$ cat src/rtl/acc_pkg.sv
// Shared constants and types for the accumulation sequencer and the
// accumulator instance it drives.
package acc_pkg;

  // Partial-sum / accumulator word width.
  localparam int ACC_W = 15;

  // Default feature-map geometry, shared with the accumulator RAM.
  localparam int DEF_DEPTH    = 114 * 114;
  localparam int DEF_ADDR_BIT = 14;
  localparam int DEF_PASS_BIT = 8;

  // Sequencer job state.
  typedef enum logic [1:0] {
    IDLE  = 2'd0,
    RUN   = 2'd1,
    DRAIN = 2'd2,
    DONE  = 2'd3
  } state_t;

endpackage

$ cat src/rtl/acc_pass_ctrl_if.sv
// Bundle of the job-control, partial-sum stream, accumulator-control and
// result signals around the accumulation sequencer.
interface acc_pass_ctrl_if
  import acc_pkg::*;
#(
  parameter int ADDR_BIT = DEF_ADDR_BIT,
  parameter int PASS_BIT = DEF_PASS_BIT
);

  logic                start;
  logic [PASS_BIT-1:0] num_pass;
  logic                in_valid;
  logic                in_ready;
  logic [ACC_W-1:0]    in_data;
  logic                in_zero;
  logic                read_en;
  logic [ADDR_BIT-1:0] read_addr;
  logic                write_en;
  logic [ADDR_BIT-1:0] write_addr;
  logic [ACC_W-1:0]    acc_data;
  logic                prev_data_zero;
  logic                curr_data_zero;
  logic                result_valid;
  logic [ADDR_BIT-1:0] result_addr;
  logic                busy;
  logic                done;

  // Sequencer side.
  modport master (
    input  start, num_pass, in_valid, in_data, in_zero,
    output in_ready, read_en, read_addr, write_en, write_addr, acc_data,
           prev_data_zero, curr_data_zero, result_valid, result_addr,
           busy, done
  );

  // Environment side: PE array, accumulator and downstream stage.
  modport slave (
    output start, num_pass, in_valid, in_data, in_zero,
    input  in_ready, read_en, read_addr, write_en, write_addr, acc_data,
           prev_data_zero, curr_data_zero, result_valid, result_addr,
           busy, done
  );

endinterface

$ cat src/rtl/acc_align_pipe.sv
// Shift register that carries each accepted beat alongside the RAM read and
// adder register, exposing the stage aligned with RAM dout and the stage
// aligned with the registered adder output.
module acc_align_pipe
  import acc_pkg::*;
#(
  parameter int ADDR_BIT = DEF_ADDR_BIT,
  parameter int STAGES   = 2,
  parameter int RD_TAP   = 1
) (
  input  logic                clk,
  input  logic                rst,
  input  logic                in_vld,
  input  logic [ADDR_BIT-1:0] in_addr,
  input  logic                in_first,
  input  logic                in_last,
  input  logic [ACC_W-1:0]    in_data,
  input  logic                in_zero,
  output logic                rd_vld,
  output logic                rd_first,
  output logic [ACC_W-1:0]    rd_data,
  output logic                rd_zero,
  output logic                wr_vld,
  output logic [ADDR_BIT-1:0] wr_addr,
  output logic                wr_last
);

  typedef struct packed {
    logic                vld;
    logic [ADDR_BIT-1:0] addr;
    logic                first;
    logic                last;
    logic [ACC_W-1:0]    data;
    logic                zero;
  } beat_t;

  beat_t beat_p [STAGES];

  // Advance every stage each cycle; bubbles travel as vld = 0.
  always_ff @(posedge clk or posedge rst) begin
    if (rst) begin
      for (int i = 0; i < STAGES; i++) beat_p[i] <= '0;
    end else begin
      beat_p[0] <= '{vld: in_vld, addr: in_addr, first: in_first,
                     last: in_last, data: in_data, zero: in_zero};
      for (int i = 1; i < STAGES; i++) beat_p[i] <= beat_p[i-1];
    end
  end

  // Tap aligned with RAM dout
  assign rd_vld   = beat_p[RD_TAP-1].vld;
  assign rd_first = beat_p[RD_TAP-1].first;
  assign rd_data  = beat_p[RD_TAP-1].data;
  assign rd_zero  = beat_p[RD_TAP-1].zero;

  // Tap aligned with the registered adder output
  assign wr_vld  = beat_p[STAGES-1].vld;
  assign wr_addr = beat_p[STAGES-1].addr;
  assign wr_last = beat_p[STAGES-1].last;

endmodule

$ cat src/rtl/acc_pass_ctrl.sv
// Accumulation sequencer: walks NUM_PASS partial-sum streams over a DEPTH-pixel
// buffer, driving the accumulator read/add/write-back and flagging final sums.
module acc_pass_ctrl
  import acc_pkg::*;
#(
  parameter int DEPTH    = DEF_DEPTH,
  parameter int ADDR_BIT = DEF_ADDR_BIT,
  parameter int PASS_BIT = DEF_PASS_BIT,
  parameter int RD_LAT   = 1,
  parameter int ACC_LAT  = 1
) (
  input logic           clk,
  input logic           rst,
  acc_pass_ctrl_if.master bus
);

  localparam int STAGES  = RD_LAT + ACC_LAT;
  localparam int DRAIN_W = $clog2(STAGES + 1);
  localparam logic [ADDR_BIT-1:0] LAST_PIX  = ADDR_BIT'(DEPTH - 1);
  localparam logic [DRAIN_W-1:0]  DRAIN_END = DRAIN_W'(STAGES - 1);

  state_t              state, state_nxt;
  logic [ADDR_BIT-1:0] pix;
  logic [PASS_BIT-1:0] pass_cnt;
  logic [PASS_BIT-1:0] pass_total;
  logic [DRAIN_W-1:0]  drain_cnt;
  logic                accept;
  logic                pix_wrap;
  logic                last_pass;
  logic                final_beat;

  logic                rd_vld, rd_first, rd_zero;
  logic [ACC_W-1:0]    rd_data;
  logic                wr_vld, wr_last;
  logic [ADDR_BIT-1:0] wr_addr;

  assign accept     = (state == RUN) && bus.in_valid;
  assign pix_wrap   = (pix == LAST_PIX);
  assign last_pass  = (pass_cnt == pass_total - PASS_BIT'(1));
  assign final_beat = accept && pix_wrap && last_pass;

  // State register
  always_ff @(posedge clk or posedge rst) begin
    if (rst) state <= IDLE;
    else     state <= state_nxt;
  end

  // Next state: start only counts in IDLE; drain covers the read+add latency.
  always_comb begin
    state_nxt = state;
    unique case (state)
      IDLE:    if (bus.start) state_nxt = RUN;
      RUN:     if (final_beat) state_nxt = DRAIN;
      DRAIN:   if (drain_cnt == DRAIN_END) state_nxt = DONE;
      DONE:    state_nxt = IDLE;
      default: state_nxt = IDLE;
    endcase
  end

  // Pixel/pass counters and drain timer; pass 0 of a job is loaded on start.
  always_ff @(posedge clk or posedge rst) begin
    if (rst) begin
      pix        <= '0;
      pass_cnt   <= '0;
      pass_total <= '0;
      drain_cnt  <= '0;
    end else begin
      if (state == IDLE && bus.start) begin
        pix        <= '0;
        pass_cnt   <= '0;
        pass_total <= (bus.num_pass == '0) ? PASS_BIT'(1) : bus.num_pass;
      end else if (accept) begin
        if (pix_wrap) begin
          pix      <= '0;
          pass_cnt <= pass_cnt + PASS_BIT'(1);
        end else begin
          pix <= pix + ADDR_BIT'(1);
        end
      end
      drain_cnt <= (state == DRAIN) ? drain_cnt + DRAIN_W'(1) : '0;
    end
  end

  acc_align_pipe #(
    .ADDR_BIT (ADDR_BIT),
    .STAGES   (STAGES),
    .RD_TAP   (RD_LAT)
  ) u_pipe (
    .clk      (clk),
    .rst      (rst),
    .in_vld   (accept),
    .in_addr  (pix),
    .in_first (pass_cnt == '0),
    .in_last  (last_pass),
    .in_data  (bus.in_data),
    .in_zero  (bus.in_zero),
    .rd_vld   (rd_vld),
    .rd_first (rd_first),
    .rd_data  (rd_data),
    .rd_zero  (rd_zero),
    .wr_vld   (wr_vld),
    .wr_addr  (wr_addr),
    .wr_last  (wr_last)
  );

  // Stream handshake and RAM read issue
  assign bus.in_ready  = (state == RUN);
  assign bus.read_en   = accept;
  assign bus.read_addr = accept ? pix : '0;

  // Adder operands: first-pass beats ignore whatever the RAM still holds.
  assign bus.acc_data       = rd_data;
  assign bus.prev_data_zero = rd_vld & rd_first;
  assign bus.curr_data_zero = rd_vld & rd_zero;

  // Write-back and final-result flag
  assign bus.write_en     = wr_vld;
  assign bus.write_addr   = wr_addr;
  assign bus.result_valid = wr_vld & wr_last;
  assign bus.result_addr  = wr_addr;

  assign bus.busy = (state == RUN) || (state == DRAIN);
  assign bus.done = (state == DONE);

endmodule

$ cat src/flat_wrapper.sv
// flat-port wrapper written by rule: the top's interface ports become plain ports
module acc_pass_ctrl_flat import acc_pkg::*;
#(
  parameter int DEPTH    = DEF_DEPTH,
  parameter int ADDR_BIT = DEF_ADDR_BIT,
  parameter int PASS_BIT = DEF_PASS_BIT,
  parameter int RD_LAT   = 1,
  parameter int ACC_LAT  = 1
)
  (clk, rst, bus_start, bus_num_pass, bus_in_valid, bus_in_data, bus_in_zero, bus_in_ready, bus_read_en, bus_read_addr, bus_write_en, bus_write_addr, bus_acc_data, bus_prev_data_zero, bus_curr_data_zero, bus_result_valid, bus_result_addr, bus_busy, bus_done);
  acc_pass_ctrl_if #(.ADDR_BIT(ADDR_BIT), .PASS_BIT(PASS_BIT)) bus_i ();
  input logic clk;
  input logic rst;
  input wire logic [$bits(bus_i.start)-1:0] bus_start;
  input wire logic [$bits(bus_i.num_pass)-1:0] bus_num_pass;
  input wire logic [$bits(bus_i.in_valid)-1:0] bus_in_valid;
  input wire logic [$bits(bus_i.in_data)-1:0] bus_in_data;
  input wire logic [$bits(bus_i.in_zero)-1:0] bus_in_zero;
  output wire logic [$bits(bus_i.in_ready)-1:0] bus_in_ready;
  output wire logic [$bits(bus_i.read_en)-1:0] bus_read_en;
  output wire logic [$bits(bus_i.read_addr)-1:0] bus_read_addr;
  output wire logic [$bits(bus_i.write_en)-1:0] bus_write_en;
  output wire logic [$bits(bus_i.write_addr)-1:0] bus_write_addr;
  output wire logic [$bits(bus_i.acc_data)-1:0] bus_acc_data;
  output wire logic [$bits(bus_i.prev_data_zero)-1:0] bus_prev_data_zero;
  output wire logic [$bits(bus_i.curr_data_zero)-1:0] bus_curr_data_zero;
  output wire logic [$bits(bus_i.result_valid)-1:0] bus_result_valid;
  output wire logic [$bits(bus_i.result_addr)-1:0] bus_result_addr;
  output wire logic [$bits(bus_i.busy)-1:0] bus_busy;
  output wire logic [$bits(bus_i.done)-1:0] bus_done;
  assign bus_i.start = bus_start;
  assign bus_i.num_pass = bus_num_pass;
  assign bus_i.in_valid = bus_in_valid;
  assign bus_i.in_data = bus_in_data;
  assign bus_i.in_zero = bus_in_zero;
  assign bus_in_ready = bus_i.in_ready;
  assign bus_read_en = bus_i.read_en;
  assign bus_read_addr = bus_i.read_addr;
  assign bus_write_en = bus_i.write_en;
  assign bus_write_addr = bus_i.write_addr;
  assign bus_acc_data = bus_i.acc_data;
  assign bus_prev_data_zero = bus_i.prev_data_zero;
  assign bus_curr_data_zero = bus_i.curr_data_zero;
  assign bus_result_valid = bus_i.result_valid;
  assign bus_result_addr = bus_i.result_addr;
  assign bus_busy = bus_i.busy;
  assign bus_done = bus_i.done;
  acc_pass_ctrl #(.DEPTH(DEPTH), .ADDR_BIT(ADDR_BIT), .PASS_BIT(PASS_BIT), .RD_LAT(RD_LAT), .ACC_LAT(ACC_LAT)) u_core (.clk(clk), .rst(rst), .bus(bus_i));
endmodule
$ cat config.mk
export PLATFORM = asap7
export DESIGN_NAME = acc_pass_ctrl_flat
export DESIGN_NICKNAME = d
export VERILOG_FILES = /design/src/rtl/acc_pkg.sv /design/src/rtl/acc_pass_ctrl_if.sv /design/src/rtl/acc_align_pipe.sv /design/src/rtl/acc_pass_ctrl.sv /design/src/flat_wrapper.sv
export SDC_FILE = /design/constraint.sdc
export NUM_CORES = 1
export LEC_CHECK = 0
export BUFFER_PORTS_ARGS = -buffer_cell BUFx4_ASAP7_75t_R
export CAP_MARGIN = 20
export CORE_ASPECT_RATIO = 1.1
export CORE_MARGIN = 1.2
export CORE_UTILIZATION = 38
export CORNER = WC
export DETAILED_ROUTE_END_ITERATION = 12
export GPL_ROUTABILITY_DRIVEN = 0
export MAX_ROUTING_LAYER = M5
export PLACE_DENSITY = 0.67
export SLEW_MARGIN = 20
export SYNTH_ARGS = -nofsm -noshare
export SYNTH_HDL_FRONTEND = slang
export SYNTH_HIERARCHICAL = 1
export SYNTH_MINIMUM_KEEP_SIZE = 0
export SYNTH_SLANG_ARGS = --single-unit
$ cat constraint.sdc
# times in ps, capacitances in fF
create_clock -name clk -period 640 [get_ports clk]
set_input_delay 96 -clock clk [delete_from_list [all_inputs] [get_ports clk]]
set_output_delay 96 -clock clk [all_outputs]
set_load 10 [all_outputs]
$ cat asap7_excerpts/config.mk
# From asap7/config.mk (excerpt)
# The design's config.mk overrides what is set with ?=.
export DONT_USE_CELLS          = *x1p*_ASAP7* *xp*_ASAP7*
export DONT_USE_CELLS          += SDF* ICG*
export IO_PLACER_H             ?= M4
export IO_PLACER_V             ?= M5
export MIN_ROUTING_LAYER       ?= M2
export MIN_CLK_ROUTING_LAYER   ?= M4
export MAX_ROUTING_LAYER       ?= M7
$ cat asap7_excerpts/tech.lef
# From asap7/lef/asap7_tech_1x_201209.lef (excerpt)
LAYER M1
  TYPE ROUTING ;
  DIRECTION VERTICAL ;
  PITCH 0.036 ;
  WIDTH 0.018 ;
END M1
LAYER M2
  TYPE ROUTING ;
  DIRECTION HORIZONTAL ;
  WIDTH 0.018 ;
  PITCH 0.045 0.036 ;
END M2
LAYER M3
  TYPE ROUTING ;
  DIRECTION VERTICAL ;
  PITCH 0.036 ;
  WIDTH 0.018 ;
END M3
LAYER M4
  TYPE ROUTING ;
  DIRECTION HORIZONTAL ;
  PITCH 0.048 ;
  WIDTH 0.024 ;
END M4
LAYER M5
  TYPE ROUTING ;
  DIRECTION VERTICAL ;
  PITCH 0.048 ;
  WIDTH 0.024 ;
END M5
LAYER M6
  TYPE ROUTING ;
  DIRECTION HORIZONTAL ;
  PITCH 0.064 ;
  WIDTH 0.032 ;
END M6
LAYER M7
  TYPE ROUTING ;
  DIRECTION VERTICAL ;
  PITCH 0.064 ;
  WIDTH 0.032 ;
  TYPE ROUTING ;
  DIRECTION VERTICAL ;
END M7
# From asap7/lef/asap7sc7p5t_28_R_1x_220121a.lef (excerpt)
SITE asap7sc7p5t
  CLASS CORE ;
  SIZE 0.054 BY 0.270 ;
END asap7sc7p5t
$ cat asap7_excerpts/setRC.tcl
# From asap7/setRC.tcl (excerpt)
# Resistance in kohm and capacitance in fF, per um of wire. Final timing uses extracted values instead.
set_layer_rc -layer M2 -resistance 4.62311E-02 -capacitance 1.84542E-01
set_layer_rc -layer M3 -resistance 3.63251E-02 -capacitance 1.53955E-01
set_layer_rc -layer M4 -resistance 2.03083E-02 -capacitance 1.89434E-01
set_layer_rc -layer M5 -resistance 1.93005E-02 -capacitance 1.71593E-01
set_layer_rc -layer M6 -resistance 1.18619E-02 -capacitance 1.76146E-01
set_layer_rc -layer M7 -resistance 1.25311E-02 -capacitance 1.47030E-01
set_wire_rc -signal -resistance 3.23151E-02 -capacitance 1.73323E-01
set_wire_rc -clock -resistance 5.13971E-02 -capacitance 1.44549E-01
$ cat asap7_excerpts/cells.lib
/* An excerpt, not the whole library; the values are those that the flow read. It holds, for a
   selection of cell families, the type with the most total area after synthesis of the first run.
   It also covers part of the worst setup path after synthesis of the first run. Some of that path's
   arcs have their delay table, with only the index points near the path's slews and loads. Units
   and nominal conditions, the same in each file, are given once. Everything else is left out. */
/* asap7/lib/NLDM/asap7sc7p5t_INVBUF_RVT_SS_nldm_220122.lib.gz */
library (asap7sc7p5t_INVBUF_RVT_SS_nldm_211120) {
  delay_model : table_lookup;
  capacitive_load_unit (1,ff);
  leakage_power_unit : "1pW";
  time_unit : "1ps";
  voltage_unit : "1V";
  nom_temperature : 100;
  nom_voltage : 0.63;
  operating_conditions (PVT_0P63V_100C) {
    process : 1;
    temperature : 100;
    voltage : 0.63;
  }
  lu_table_template (delay_template_7x7_x1) {
    variable_1 : input_net_transition;
    variable_2 : total_output_net_capacitance;
  }
  cell (BUFx2_ASAP7_75t_R) {
    area : 0.0729;
    leakage_power () {
      value : 1885.9;
    }
    pin (Y) {
      direction : output;
      function : "A";
      max_capacitance : 92.16;
      timing () {
        related_pin : "A";
        timing_sense : positive_unate;
        timing_type : combinational;
        cell_rise (delay_template_7x7_x1) {
          index_1 ("40, 80");
          index_2 ("11.52, 23.04");
          values ( \
            "70.2806, 107.291", \
            "80.8792, 117.768" \
          );
        }
      }
    }
    pin (A) {
      direction : input;
      capacitance : 0.5065;
    }
  }
  cell (BUFx6f_ASAP7_75t_R) {
    area : 0.1458;
    pin (Y) {
      direction : output;
      function : "A";
      max_capacitance : 184.32;
      timing () {
        related_pin : "A";
        timing_sense : positive_unate;
        timing_type : combinational;
        cell_fall (delay_template_7x7_x1) {
          index_1 ("20, 40, 80");
          index_2 ("2.88, 5.76, 11.52");
          values ( \
            "28.8082, 32.1925, 37.8381", \
            "35.6888, 39.0962, 44.7122", \
            "45.8207, 49.4843, 55.4354" \
          );
        }
      }
    }
    pin (A) {
      direction : input;
      capacitance : 1.11924;
    }
  }
  cell (INVx1_ASAP7_75t_R) {
    area : 0.04374;
    pin (Y) {
      direction : output;
      function : "!A";
      max_capacitance : 46.08;
      timing () {
        related_pin : "A";
        timing_sense : negative_unate;
        timing_type : combinational;
        cell_rise (delay_template_7x7_x1) {
          index_1 ("5, 10, 20, 40");
          index_2 ("2.88, 5.76");
          values ( \
            "23.8787, 42.3144", \
            "25.6911, 44.1006", \
            "29.3156, 47.7034", \
            "36.9058, 55.3468" \
          );
        }
      }
    }
    pin (A) {
      direction : input;
      capacitance : 0.578766;
    }
  }
  cell (INVx3_ASAP7_75t_R) {
    area : 0.0729;
    leakage_power () {
      value : 2121.47;
    }
    pin (Y) {
      direction : output;
      function : "!A";
      max_capacitance : 92.16;
    }
    pin (A) {
      direction : input;
      capacitance : 1.64217;
    }
  }
}
/* asap7/lib/NLDM/asap7sc7p5t_SEQ_RVT_SS_nldm_220123.lib */
library (asap7sc7p5t_SEQ_RVT_SS_nldm_220123) {
  lu_table_template (delay_template_7x7) {
    variable_1 : input_net_transition;
    variable_2 : total_output_net_capacitance;
  }
  cell (DFFASRHQNx1_ASAP7_75t_R) {
    area : 0.37908;
    leakage_power () {
      value : 4004.39;
    }
    pin (QN) {
      direction : output;
      function : "IQN";
      max_capacitance : 46.08;
      timing () {
        related_pin : "CLK";
        timing_sense : non_unate;
        timing_type : rising_edge;
        cell_rise (delay_template_7x7) {
          index_1 ("5, 10");
          index_2 ("0.72, 1.44");
          values ( \
            "75.4111, 83.5419", \
            "77.2531, 85.3986" \
          );
        }
      }
    }
    pin (CLK) {
      direction : input;
      capacitance : 0.433982;
    }
    pin (D) {
      direction : input;
      capacitance : 0.527811;
    }
    pin (RESETN) {
      direction : input;
      capacitance : 0.704025;
    }
    pin (SETN) {
      direction : input;
      capacitance : 1.02641;
    }
    ff (IQN,IQNN) {
      clear : "!SETN";
      clocked_on : "CLK";
      next_state : "!D";
      preset : "!RESETN";
    }
  }
}
/* asap7/lib/NLDM/asap7sc7p5t_SIMPLE_RVT_SS_nldm_211120.lib.gz */
library (asap7sc7p5t_SIMPLE_RVT_SS_nldm_211120) {
  lu_table_template (delay_template_7x7_x1) {
    variable_1 : input_net_transition;
    variable_2 : total_output_net_capacitance;
  }
  cell (AND2x2_ASAP7_75t_R) {
    area : 0.08748;
    pin (Y) {
      direction : output;
      function : "(A * B)";
      max_capacitance : 92.16;
      timing () {
        related_pin : "B";
        timing_sense : positive_unate;
        timing_type : combinational;
        cell_rise (delay_template_7x7_x1) {
          index_1 ("40, 80, 160");
          index_2 ("5.76, 11.52");
          values ( \
            "54.791, 73.6516", \
            "64.3634, 83.3068", \
            "77.093, 96.362" \
          );
        }
      }
    }
    pin (A) {
      direction : input;
      capacitance : 0.447496;
    }
    pin (B) {
      direction : input;
      capacitance : 0.490388;
    }
  }
  cell (OR3x1_ASAP7_75t_R) {
    area : 0.08748;
    pin (Y) {
      direction : output;
      function : "(A) + (B) + (C)";
      max_capacitance : 46.08;
      timing () {
        related_pin : "B";
        timing_sense : positive_unate;
        timing_type : combinational;
        cell_fall (delay_template_7x7_x1) {
          index_1 ("20, 40, 80");
          index_2 ("0.72, 1.44, 2.88");
          values ( \
            "45.6194, 51.1394, 60.1678", \
            "49.9718, 55.5064, 64.4964", \
            "57.4705, 63.2275, 72.5394" \
          );
        }
      }
    }
    pin (A) {
      direction : input;
      capacitance : 0.549179;
    }
    pin (B) {
      direction : input;
      capacitance : 0.510903;
    }
    pin (C) {
      direction : input;
      capacitance : 0.511424;
    }
  }
}
# Yosys cells after proc, flatten, opt, wreduce, memory -nomap -nowiden
# Cells that the tools add are included.
dict set report word_totals {
  output_inout_bits 65
  regBits 83
}
dict set report classes {
  n_bitwise 3
  n_reduce_logical 12
  mux 13
  addsub 4
  eq_ne 9
}
# operator count
set ops {}
lappend ops {{2-to-1 mux 14 bit} 4}
lappend ops {{2-to-1 mux 8 bit} 4}
lappend ops {{logical NOT 8 bit} 2}
lappend ops {{adder 14 x 1 -> 14 bit, second input constant} 1}
lappend ops {{equality test 14 bit, second input constant} 1}
lappend ops {{adder 8 x 1 -> 8 bit, second input constant} 1}
lappend ops {{equality test 8 bit} 1}
lappend ops {{2-to-1 mux 2 bit} 4}
lappend ops {{case mux 2 bit (4 select lines)} 1}
lappend ops {{subtractor 8 x 1 -> 8 bit, second input constant} 1}
lappend ops {{equality test 2 x 1 -> 1 bit, second input constant} 2}
lappend ops {{equality test 2 bit, second input constant} 2}
lappend ops {{logical AND 1 bit} 4}
lappend ops {{inequality test 2 x 1 -> 1 bit, second input constant} 2}
lappend ops {{nonzero test 2 bit} 2}
lappend ops {{AND 1 bit} 3}
lappend ops {{AND reduction 3 bit} 1}
lappend ops {{adder 2 x 1 -> 2 bit, second input constant} 1}
lappend ops {{logical NOT 2 bit} 1}
lappend ops {{inequality test 2 bit, second input constant} 1}
lappend ops {{AND reduction 2 bit} 1}
lappend ops {{logical OR 1 bit} 1}

# Logic depth before layout (Yosys ltp)
# Gate-level depths: netlist of the first run.
dict set report logic_depth {
  word_depth 6
  depth_mapped 9
  depth_no_buf 6
}

# Cells and area by module
# The synthesis of the first run kept the hierarchy.
# mod instances cells_per_inst area_each_um2
set modules_own_cells {}
lappend modules_own_cells {acc_pass_ctrl 1 252 33.519}
lappend modules_own_cells {acc_align_pipe 1 129 24.378}

# Worst setup path before layout of the first run
# Ideal clock, no wire load.
dict set report synth_timing {
  path_type {reg2out}
  start {reg u_core.state[1]}
  end {out bus_read_addr[10]}
  stages_incl_launch_ff 8
  required_time_ps 544.0
  n_path_buf 3
  path_slack_ps 112.8
  arrival_time_ps 431.2
  cell_sequence {DFFASRHQNx1 > BUFx3 > INVx1 > OR3x1 > BUFx6f > INVx1 > BUFx2 > AND2x2}
}
dict set report synth_between {
  elab_chain_cells 3
}
# item line
set synth_rtl {}
lappend synth_rtl {{from (decl)} acc_pass_ctrl.sv:22} ;# state_t state, state_nxt;
lappend synth_rtl {{from (signal assigned)} acc_pass_ctrl.sv:45} ;# else state <= state_nxt;
lappend synth_rtl {{equality test 2 x 1 -> 1 bit} acc_pass_ctrl.sv:37} ;# assign accept = (state == RUN) && bus.in_valid;
lappend synth_rtl {{logical AND 1 bit} acc_pass_ctrl.sv:37}
lappend synth_rtl {{net bus_read_en} flat_wrapper.sv:20} ;# output wire logic [$bits(bus_i.read_en)-1:0] bus_read_en;
lappend synth_rtl {{2-to-1 mux 14 bit} acc_pass_ctrl.sv:109} ;# assign bus.read_addr = accept ? pix : '0;
lappend synth_rtl {{to (decl)} flat_wrapper.sv:21} ;# output wire logic [$bits(bus_i.read_addr)-1:0] bus_read_addr;
# The timed path passes the listed nets, and every way through them passes these cells.

# Worst setup path in the final report of the first run
dict set report layout_timing {
  start {reg u_core.state[1]}
  end {out bus_read_addr[0]}
}
dict set report layout_between {
  elab_chain_cells 3
}
# item line
set layout_rtl {}
lappend layout_rtl {{equality test 2 x 1 -> 1 bit} acc_pass_ctrl.sv:37}
lappend layout_rtl {{logical AND 1 bit} acc_pass_ctrl.sv:37}
lappend layout_rtl {{2-to-1 mux 14 bit} acc_pass_ctrl.sv:109}
# Every way passes these cells.

# Use of the excerpt's cells after synthesis of the first run
# lib_cell count area_um2
set synth_cells_by_type {}
lappend synth_cells_by_type {DFFASRHQNx1 83 31.464}
lappend synth_cells_by_type {BUFx2 50 3.645}
lappend synth_cells_by_type {INVx3 50 3.645}
lappend synth_cells_by_type {AND2x2 29 2.537}
lappend synth_cells_by_type {INVx1 29 1.268}
lappend synth_cells_by_type {OR3x1 11 0.962}
lappend synth_cells_by_type {BUFx6f 3 0.437}
lappend synth_cells_by_type {{types not in the excerpt (30)} 126 13.938}
lappend synth_cells_by_type {total 381 57.897}

# Worst setup path after synthesis of the first run, arc by arc
# Ideal clock, no wire load.
dict set report synth_path_start {
  path_type {reg2out}
  launch_clock_arrival_ps 0.0
}
# lib_cell pins edges input_slew_ps load_cap_fF arc_delay_ps
set synth_path_arcs {}
lappend synth_path_arcs {DFFASRHQNx1 CLK->QN rise->rise 0.0 0.59 72.1}
lappend synth_path_arcs {BUFx3 A->Y rise->rise 27.8 5.26 39.0}
lappend synth_path_arcs {INVx1 A->Y rise->fall 31.3 1.93 23.4}
lappend synth_path_arcs {OR3x1 B->Y fall->fall 26.2 1.12 50.0}
lappend synth_path_arcs {BUFx6f A->Y fall->fall 23.0 6.10 33.6}
lappend synth_path_arcs {INVx1 A->Y fall->rise 17.7 4.74 40.3}
lappend synth_path_arcs {BUFx2 A->Y rise->rise 70.8 14.94 89.4}
lappend synth_path_arcs {AND2x2 B->Y rise->rise 111.1 10.00 83.4}
dict set report synth_capture {
  arrival_time_ps 431.2
  required_time_ps 544.0
  path_slack_ps 112.8
}

==> flow_metrics.env, run 1 <==
export IMPL_fin_ws_ps=44.3
export IMPL_place_ws_ps=89.2
export IMPL_syn_to_final_growth_pct=23.2
export IMPL_fin_skew_ps=7.13
export IMPL_mostFrequentLayoutCells="BUFx4 (101), DFFASRHQNx1 (83), TIEHIx1 (83)"
export IMPL_fill_cells=778
export IMPL_wl_microns=950
export IMPL_grt_util_m3_pct=10.9
export IMPL_wire_per_inst_microns=1.55
export IMPL_synth_cells=381
export IMPL_worstSetupStartpointType="flip-flop"
export IMPL_cts_inserted_buffers=9
export IMPL_seqCellArea_sq_um=31.5
export IMPL_cts_tree="done"
export IMPL_powerDensity_nw_per_um2=4920
export IMPL_busiest_layer="M2"
export IMPL_clock_path_buffers=2
export IMPL_mostFrequentLayoutCell="BUFx4"
export IMPL_holdWs_ps=9.08
export IMPL_std_cell_rows=47
export IMPL_avgSynthCellArea_sq_um=0.152
export IMPL_slew_headroom_pct=27.7
export IMPL_tightest_slew_ps=231
export IMPL_multi_input_area_sq_um=17.0
export IMPL_ios=93
export IMPL_seq_area_frac_synth_pct=54.3
export IMPL_setup_viol=0
export IMPL_status="finished, final reports clean"
export IMPL_period_minus_slack_ps=596
export IMPL_grt_pass1_vias=3209
export IMPL_cp_required_ps=544
export IMPL_die_y_microns=15.3
export IMPL_drt_pass1_iterations=4
export IMPL_slew_viol_final=0
export IMPL_crit_fanout=19
export IMPL_cts_root_buffer="BUFx4"
export IMPL_numPortBuffers=92
export IMPL_hold_buffers=0
export IMPL_drcViolationCount=0
export IMPL_p_leak_nw=769
export IMPL_clock_latency_ps=93
export IMPL_cts_sinks=83
export IMPL_start_util_pct=38.9
export IMPL_maxCapViolations=0
export IMPL_grt_use_total_pct=7.16
export IMPL_rsz0062_at_grt="no"
export IMPL_grt_ovfl_total=0
export IMPL_via_count=3405
export IMPL_yosys_warnings=34
export IMPL_die_w_microns=14.2
export IMPL_drtAntennaViolNets=0
export IMPL_hold_path_class="input pin to flip-flop"
export IMPL_cp_end_kind="output pin"
export IMPL_cts_repair_resized=1
export IMPL_fmax_ghz=1.68
export IMPL_num_antenna_cells=0
export IMPL_die_area_sq_um=217
export IMPL_htree_levels=3
export IMPL_gr_usage_m2_pct=11.8
export IMPL_core_sq_um=149
export IMPL_netlist_area_sq_um=57.9
export IMPL_first_iter_violations=71
export IMPL_ir_drop_uv=1310
export IMPL_ys_ff_latch=83
export IMPL_drive_gt1_share_pct=45.6
export IMPL_critPathArrivalTime_ps=500
export IMPL_p_total_mw=0.351
export IMPL_grt_pass1_wl_microns=1520
export IMPL_grt_max_degree=50
export IMPL_fin_tns_setup_ps=0
export IMPL_path_clk_slew_ps=40
export IMPL_final_hold_viol_count=0
export IMPL_dpl_hpwl_microns=736
export IMPL_viasPerCell=5.57
export IMPL_crit_type="flip-flop to output pin"
export IMPL_m4_usage_pct=2.12
export IMPL_cts_setup_buffers=0
export IMPL_finalCritPeriodShare_pct=93.1
export IMPL_ys_types=37
export IMPL_nets=540
## synthesized netlist by cell type (all sizes together)
master | instances | area share, %
NAND2 | 12 | 1.8
OR3 | 11 | 1.7
XNOR2 | 13 | 3.7
OR5 | 5 | 1.1
OAI22 | 1 | 0.25
OAI21 | 7 | 1.4
OA21 | 9 | 1.6
AND4 | 6 | 1.1
NOR3 | 1 | 0.28
BUF | 55 | 7.4
OR2 | 5 | 0.76
AND5 | 2 | 0.40
AO21 | 9 | 1.4
NAND3 | 1 | 0.28
TIEHI | 2 | 0.15
AO32 | 1 | 0.20
NOR2 | 5 | 0.76
INV | 81 | 8.7
AOI211 | 1 | 0.30
AOI21 | 3 | 0.60
OA211 | 4 | 0.81
OR4 | 10 | 1.8
DFFASRHQN | 83 | 54
XOR2 | 6 | 1.7
AOI22 | 2 | 0.50
AND3 | 15 | 2.3
AND2 | 31 | 4.9
## sequential cells by signal, indices dropped and copies added (netlist names)
register	cells
u_core/u_pipe/rd_zero	1
u_core/drain_cnt	2
u_core/pix	14
u_core/u_pipe/wr_vld	1
u_core/u_pipe/wr_addr	14
u_core/pass_total	8
u_core/u_pipe/wr_last	1
u_core/u_pipe/rd_data	15
u_core/u_pipe/rd_vld	1
u_core/u_pipe/beat_p	15
u_core/state	2
u_core/pass_cnt	8
u_core/u_pipe/rd_first	1
## worst max-delay path: stages, from the launching register on
cell and delay (ps):
DFFASRHQNx1 133, INVx1 45, OR3x1 59, INVx2 60, AND2x2 54, BUFx4 53
## layer usage
layer  share of wire, %  wire (microns)
M2                   38             364
M5                  4.8              46
M3                   47             449
M7                    0               0
M4                  9.4              89
M6                    0               0
## cell type report
cell class / count / share of cell area, %
clock inverter: 6 / 1.10
inverter: 81 / 7.09
tap: 94 / 3.84
sequential: 83 / 44.1
timing repair buffer: 94 / 13.4
clock buffer: 10 / 1.53
tie: 83 / 5.09
multi-input combinational: 160 / 23.9
## worst paths after layout
path                                           from  slack, ps  cells past startpoint                       end
setup / recovery                    u_core/state[1]         44                      5          bus_read_addr[0]
hold / removal                       bus_in_data[3]          9                      1  u_core/u_pipe/rd_data[3]
setup reg to reg                      u_core/pix[0]         98                      6            u_core/pix[11]
hold reg to reg            u_core/u_pipe/beat_p[54]         68                      1  u_core/u_pipe/wr_addr[3]
max in group asynchronous                       rst        515                      2             u_core/pix[8]
min in group asynchronous                       rst         58                      2  u_core/u_pipe/rd_data[0]
## cells by family after synthesis
| logic type | after synthesis | share of synthesized area [%] |
|---|---|---|
| AO/OA/AOI/OAI | 37 | 7.03 |
| flip-flops | 83 | 54.3 |
| AND/OR/NAND/NOR | 104 | 17.1 |
| XOR/XNOR | 19 | 5.31 |
| buffers and inverters | 136 | 16.1 |
| other | 2 | 0.151 |
## metrics by stage
step,utilization [%],instances,cell area (sq um)
2_1_floorplan,-,462,61.4
3_3_place_gp,46.7,595,69.4
3_5_place_dp,46.7,595,69.4
4_1_cts,48.0,611,71.3
5_1_grt,48.0,611,71.3
6_report,48.0,611,71.3
## where the power goes
group	switching [mW]	internal, mW
Sequential	0.0202	0.119
Clock	0.0438	0.0285
Combinational	0.0860	0.0529
Power figures use the tool's default switching activity.
==> inputs of run 2 (changes only) <==
REMOVE_ABC_BUFFERS = 1   (was unset)
==> run 2 against run 1 <==
  * Non-clock buffer count is 2 higher
  * Wire length rose by 1.1%
  * Combinational power is essentially flat
  * Total power grew 0.93%
  * Clock skew shrank 0.30 ps
  * Sequential power hardly changed
  * Critical endpoint unchanged
==> flow_metrics.env, run 2 (synthesis results as in run 1) <==
export IMPL_status="finished, final reports clean"
export IMPL_final_hold_viol_count=0
export IMPL_cp_required_ps=544
export IMPL_maxCapViolations=0
export IMPL_nets=542
export IMPL_grt_use_total_pct=7.07
export IMPL_hold_path_class="input pin to flip-flop"
export IMPL_r2r_slack_ps=106
export IMPL_ios=93
export IMPL_slowest_delay_ps=132
export IMPL_fin_skew_ps=6.83
export IMPL_place_area_sq_um=69.4
export IMPL_mostFrequentLayoutCell="BUFx4"
export IMPL_p_comb_share_pct=39.7
export IMPL_slew_headroom_pct=27.9
export IMPL_grt_max_degree=50
export IMPL_path_cells="INVx1 -> OR3x1 -> INVx2 -> AND2x2 -> BUFx4"
export IMPL_pwr_share_seq_pct=39.1
export IMPL_setup_viol=0
export IMPL_syn_to_final_growth_pct=23.9
export IMPL_rr_startpoint="u_core/pix[0]"
export IMPL_grt_ovfl_total=0
export IMPL_hold_buffers=0
export IMPL_cts_tree="done"
export IMPL_fin_tns_setup_ps=0
export IMPL_p_switching_mw=0.151
export IMPL_start_util_pct=38.9
export IMPL_viasPerCell=5.59
export IMPL_cp_slowest_cell="DFFASRHQNx1"
export IMPL_hold_path_end="u_core/u_pipe/rd_data[5]"
export IMPL_fill_cells=748
export IMPL_p_leak_nw=777
export IMPL_swShare_pct=42.6
export IMPL_wl_microns=960
export IMPL_cts_inserted_buffers=9
export IMPL_regToRegEndpoint="u_core/pix[11]"
export IMPL_cts_sinks=83
export IMPL_std_cell_rows=47
export IMPL_rsz0062_at_grt="no"
export IMPL_die_area_sq_um=217
export IMPL_path_clk_slew_ps=41
export IMPL_grt_pass1_vias=3169
export IMPL_cts_root_buffer="BUFx4"
export IMPL_cts_repair_resized=1
export IMPL_clock_latency_ps=94
export IMPL_drtAntennaViolNets=0
export IMPL_critPathArrivalTime_ps=494
export IMPL_slew_viol_final=0
export IMPL_drt_pass1_iterations=2
export IMPL_num_antenna_cells=0
export IMPL_core_sq_um=149
export IMPL_clock_path_buffers=2
export IMPL_period_minus_slack_ps=590
export IMPL_crit_buf_inv=3
export IMPL_worstSetupStartpointType="flip-flop"
export IMPL_crit_fanout=19
export IMPL_crit_type="flip-flop to output pin"
export IMPL_dpl_hpwl_microns=728
export IMPL_die_w_microns=14.2
export IMPL_powerDensity_nw_per_um2=4940
export IMPL_design_area_sq_um=71.7
export IMPL_via_count=3429
export IMPL_mostFrequentLayoutCells="BUFx4 (101), DFFASRHQNx1 (83), TIEHIx1 (83)"
export IMPL_first_iter_violations=74
export IMPL_pwr_share_clk_pct=21.2
export IMPL_multi_input_area_sq_um=17.0
export IMPL_die_y_microns=15.3
export IMPL_rr_worst_depth=6
export IMPL_holdWs_ps=8.10
export IMPL_wire_per_inst_microns=1.57
export IMPL_final_cell_count_no_fill=613
export IMPL_finalCritPeriodShare_pct=92.2
export IMPL_ir_drop_uv=1360
export IMPL_fin_ws_ps=50.0
export IMPL_crit_family="buffers and inverters"
export IMPL_drcViolationCount=0
export IMPL_seqCellArea_sq_um=31.5
export IMPL_dp_cells=595
export IMPL_p_total_mw=0.354
export IMPL_place_ws_ps=101
export IMPL_p_int_mw=0.203
export IMPL_min_from="bus_in_data[5]"
export IMPL_cp_end_kind="output pin"
export IMPL_tightest_slew_ps=231
export IMPL_hold_depth=1
export IMPL_cts_setup_buffers=0
export IMPL_finalCoreUtilization_pct=48.2
export IMPL_grt_pass1_wl_microns=1510
export IMPL_numPortBuffers=92
export IMPL_htree_levels=3
export IMPL_drive_gt1_share_pct=45.9
export IMPL_fmax_ghz=1.69
run 2: cell types whose count changed in the layout (fill, tap and decap cells not counted):
cell    before  now
BUFx2        2    3
INVx3       51   50
INVx5        3    1
BUFx6f       0    1
BUFx8        1    0
BUFx10       0    2
INVx6        0    2
run 2: worst max path at each step:
stage | start | to | slack (ps) | cells after the start
2_1_floorplan | u_core/state[1] | u_core/pix[1] | 31 | 6
3_3_place_gp | u_core/state[1] | bus_read_addr[0] | 116 | 5
3_5_place_dp | u_core/state[1] | bus_read_addr[0] | 101 | 5
4_1_cts | u_core/state[1] | bus_read_addr[0] | 46 | 5
5_1_grt | u_core/state[1] | bus_read_addr[0] | 25 | 5
6_report | u_core/state[1] | bus_read_addr[0] | 50 | 5
run 2: cell type report:
type / count / area share [%]
Inverter: 81 / 7.05
Multi-Input combinational cell: 160 / 23.7
Timing Repair Buffer: 96 / 13.8
Clock inverter: 5 / 1.04
Tie cell: 83 / 5.06
Sequential cell: 83 / 43.9
Clock buffer: 11 / 1.67
Tap cell: 94 / 3.82
run 2: power by group through the flow:
stage                     logic [mW]  clock network, mW  registers, mW
after global placement         0.140                  0          0.141
after global routing           0.145             0.0798          0.140
after CTS                      0.141             0.0766          0.139
final                          0.141             0.0750          0.139
after detailed placement       0.141                  0          0.142
after floorplan                0.105                  0          0.139
run 2: worst register-to-register path, stage delays in order, from the launching register on:
cell and delay, ps:
DFFASRHQNx1 127, OR3x1 70, OR4x1 85, OR5x2 111, OR3x1 59, XNOR2x1 23
AND2x4 32
run 2: routing by layer:
| layer | share of wire, % | global-route usage (%) | routed length, microns | up-vias |
|---|---|---|---|---|
| M1 | - | - | - | 1316 |
| M2 | 40 | 12.4 | 387 | 1868 |
| M3 | 46 | 10.4 | 446 | 201 |
| M4 | 8.9 | 1.81 | 85 | 44 |
| M5 | 4.2 | 2.05 | 40 | 0 |
| M6 | 0 | - | 0 | 0 |
| M7 | 0 | - | 0 | - |
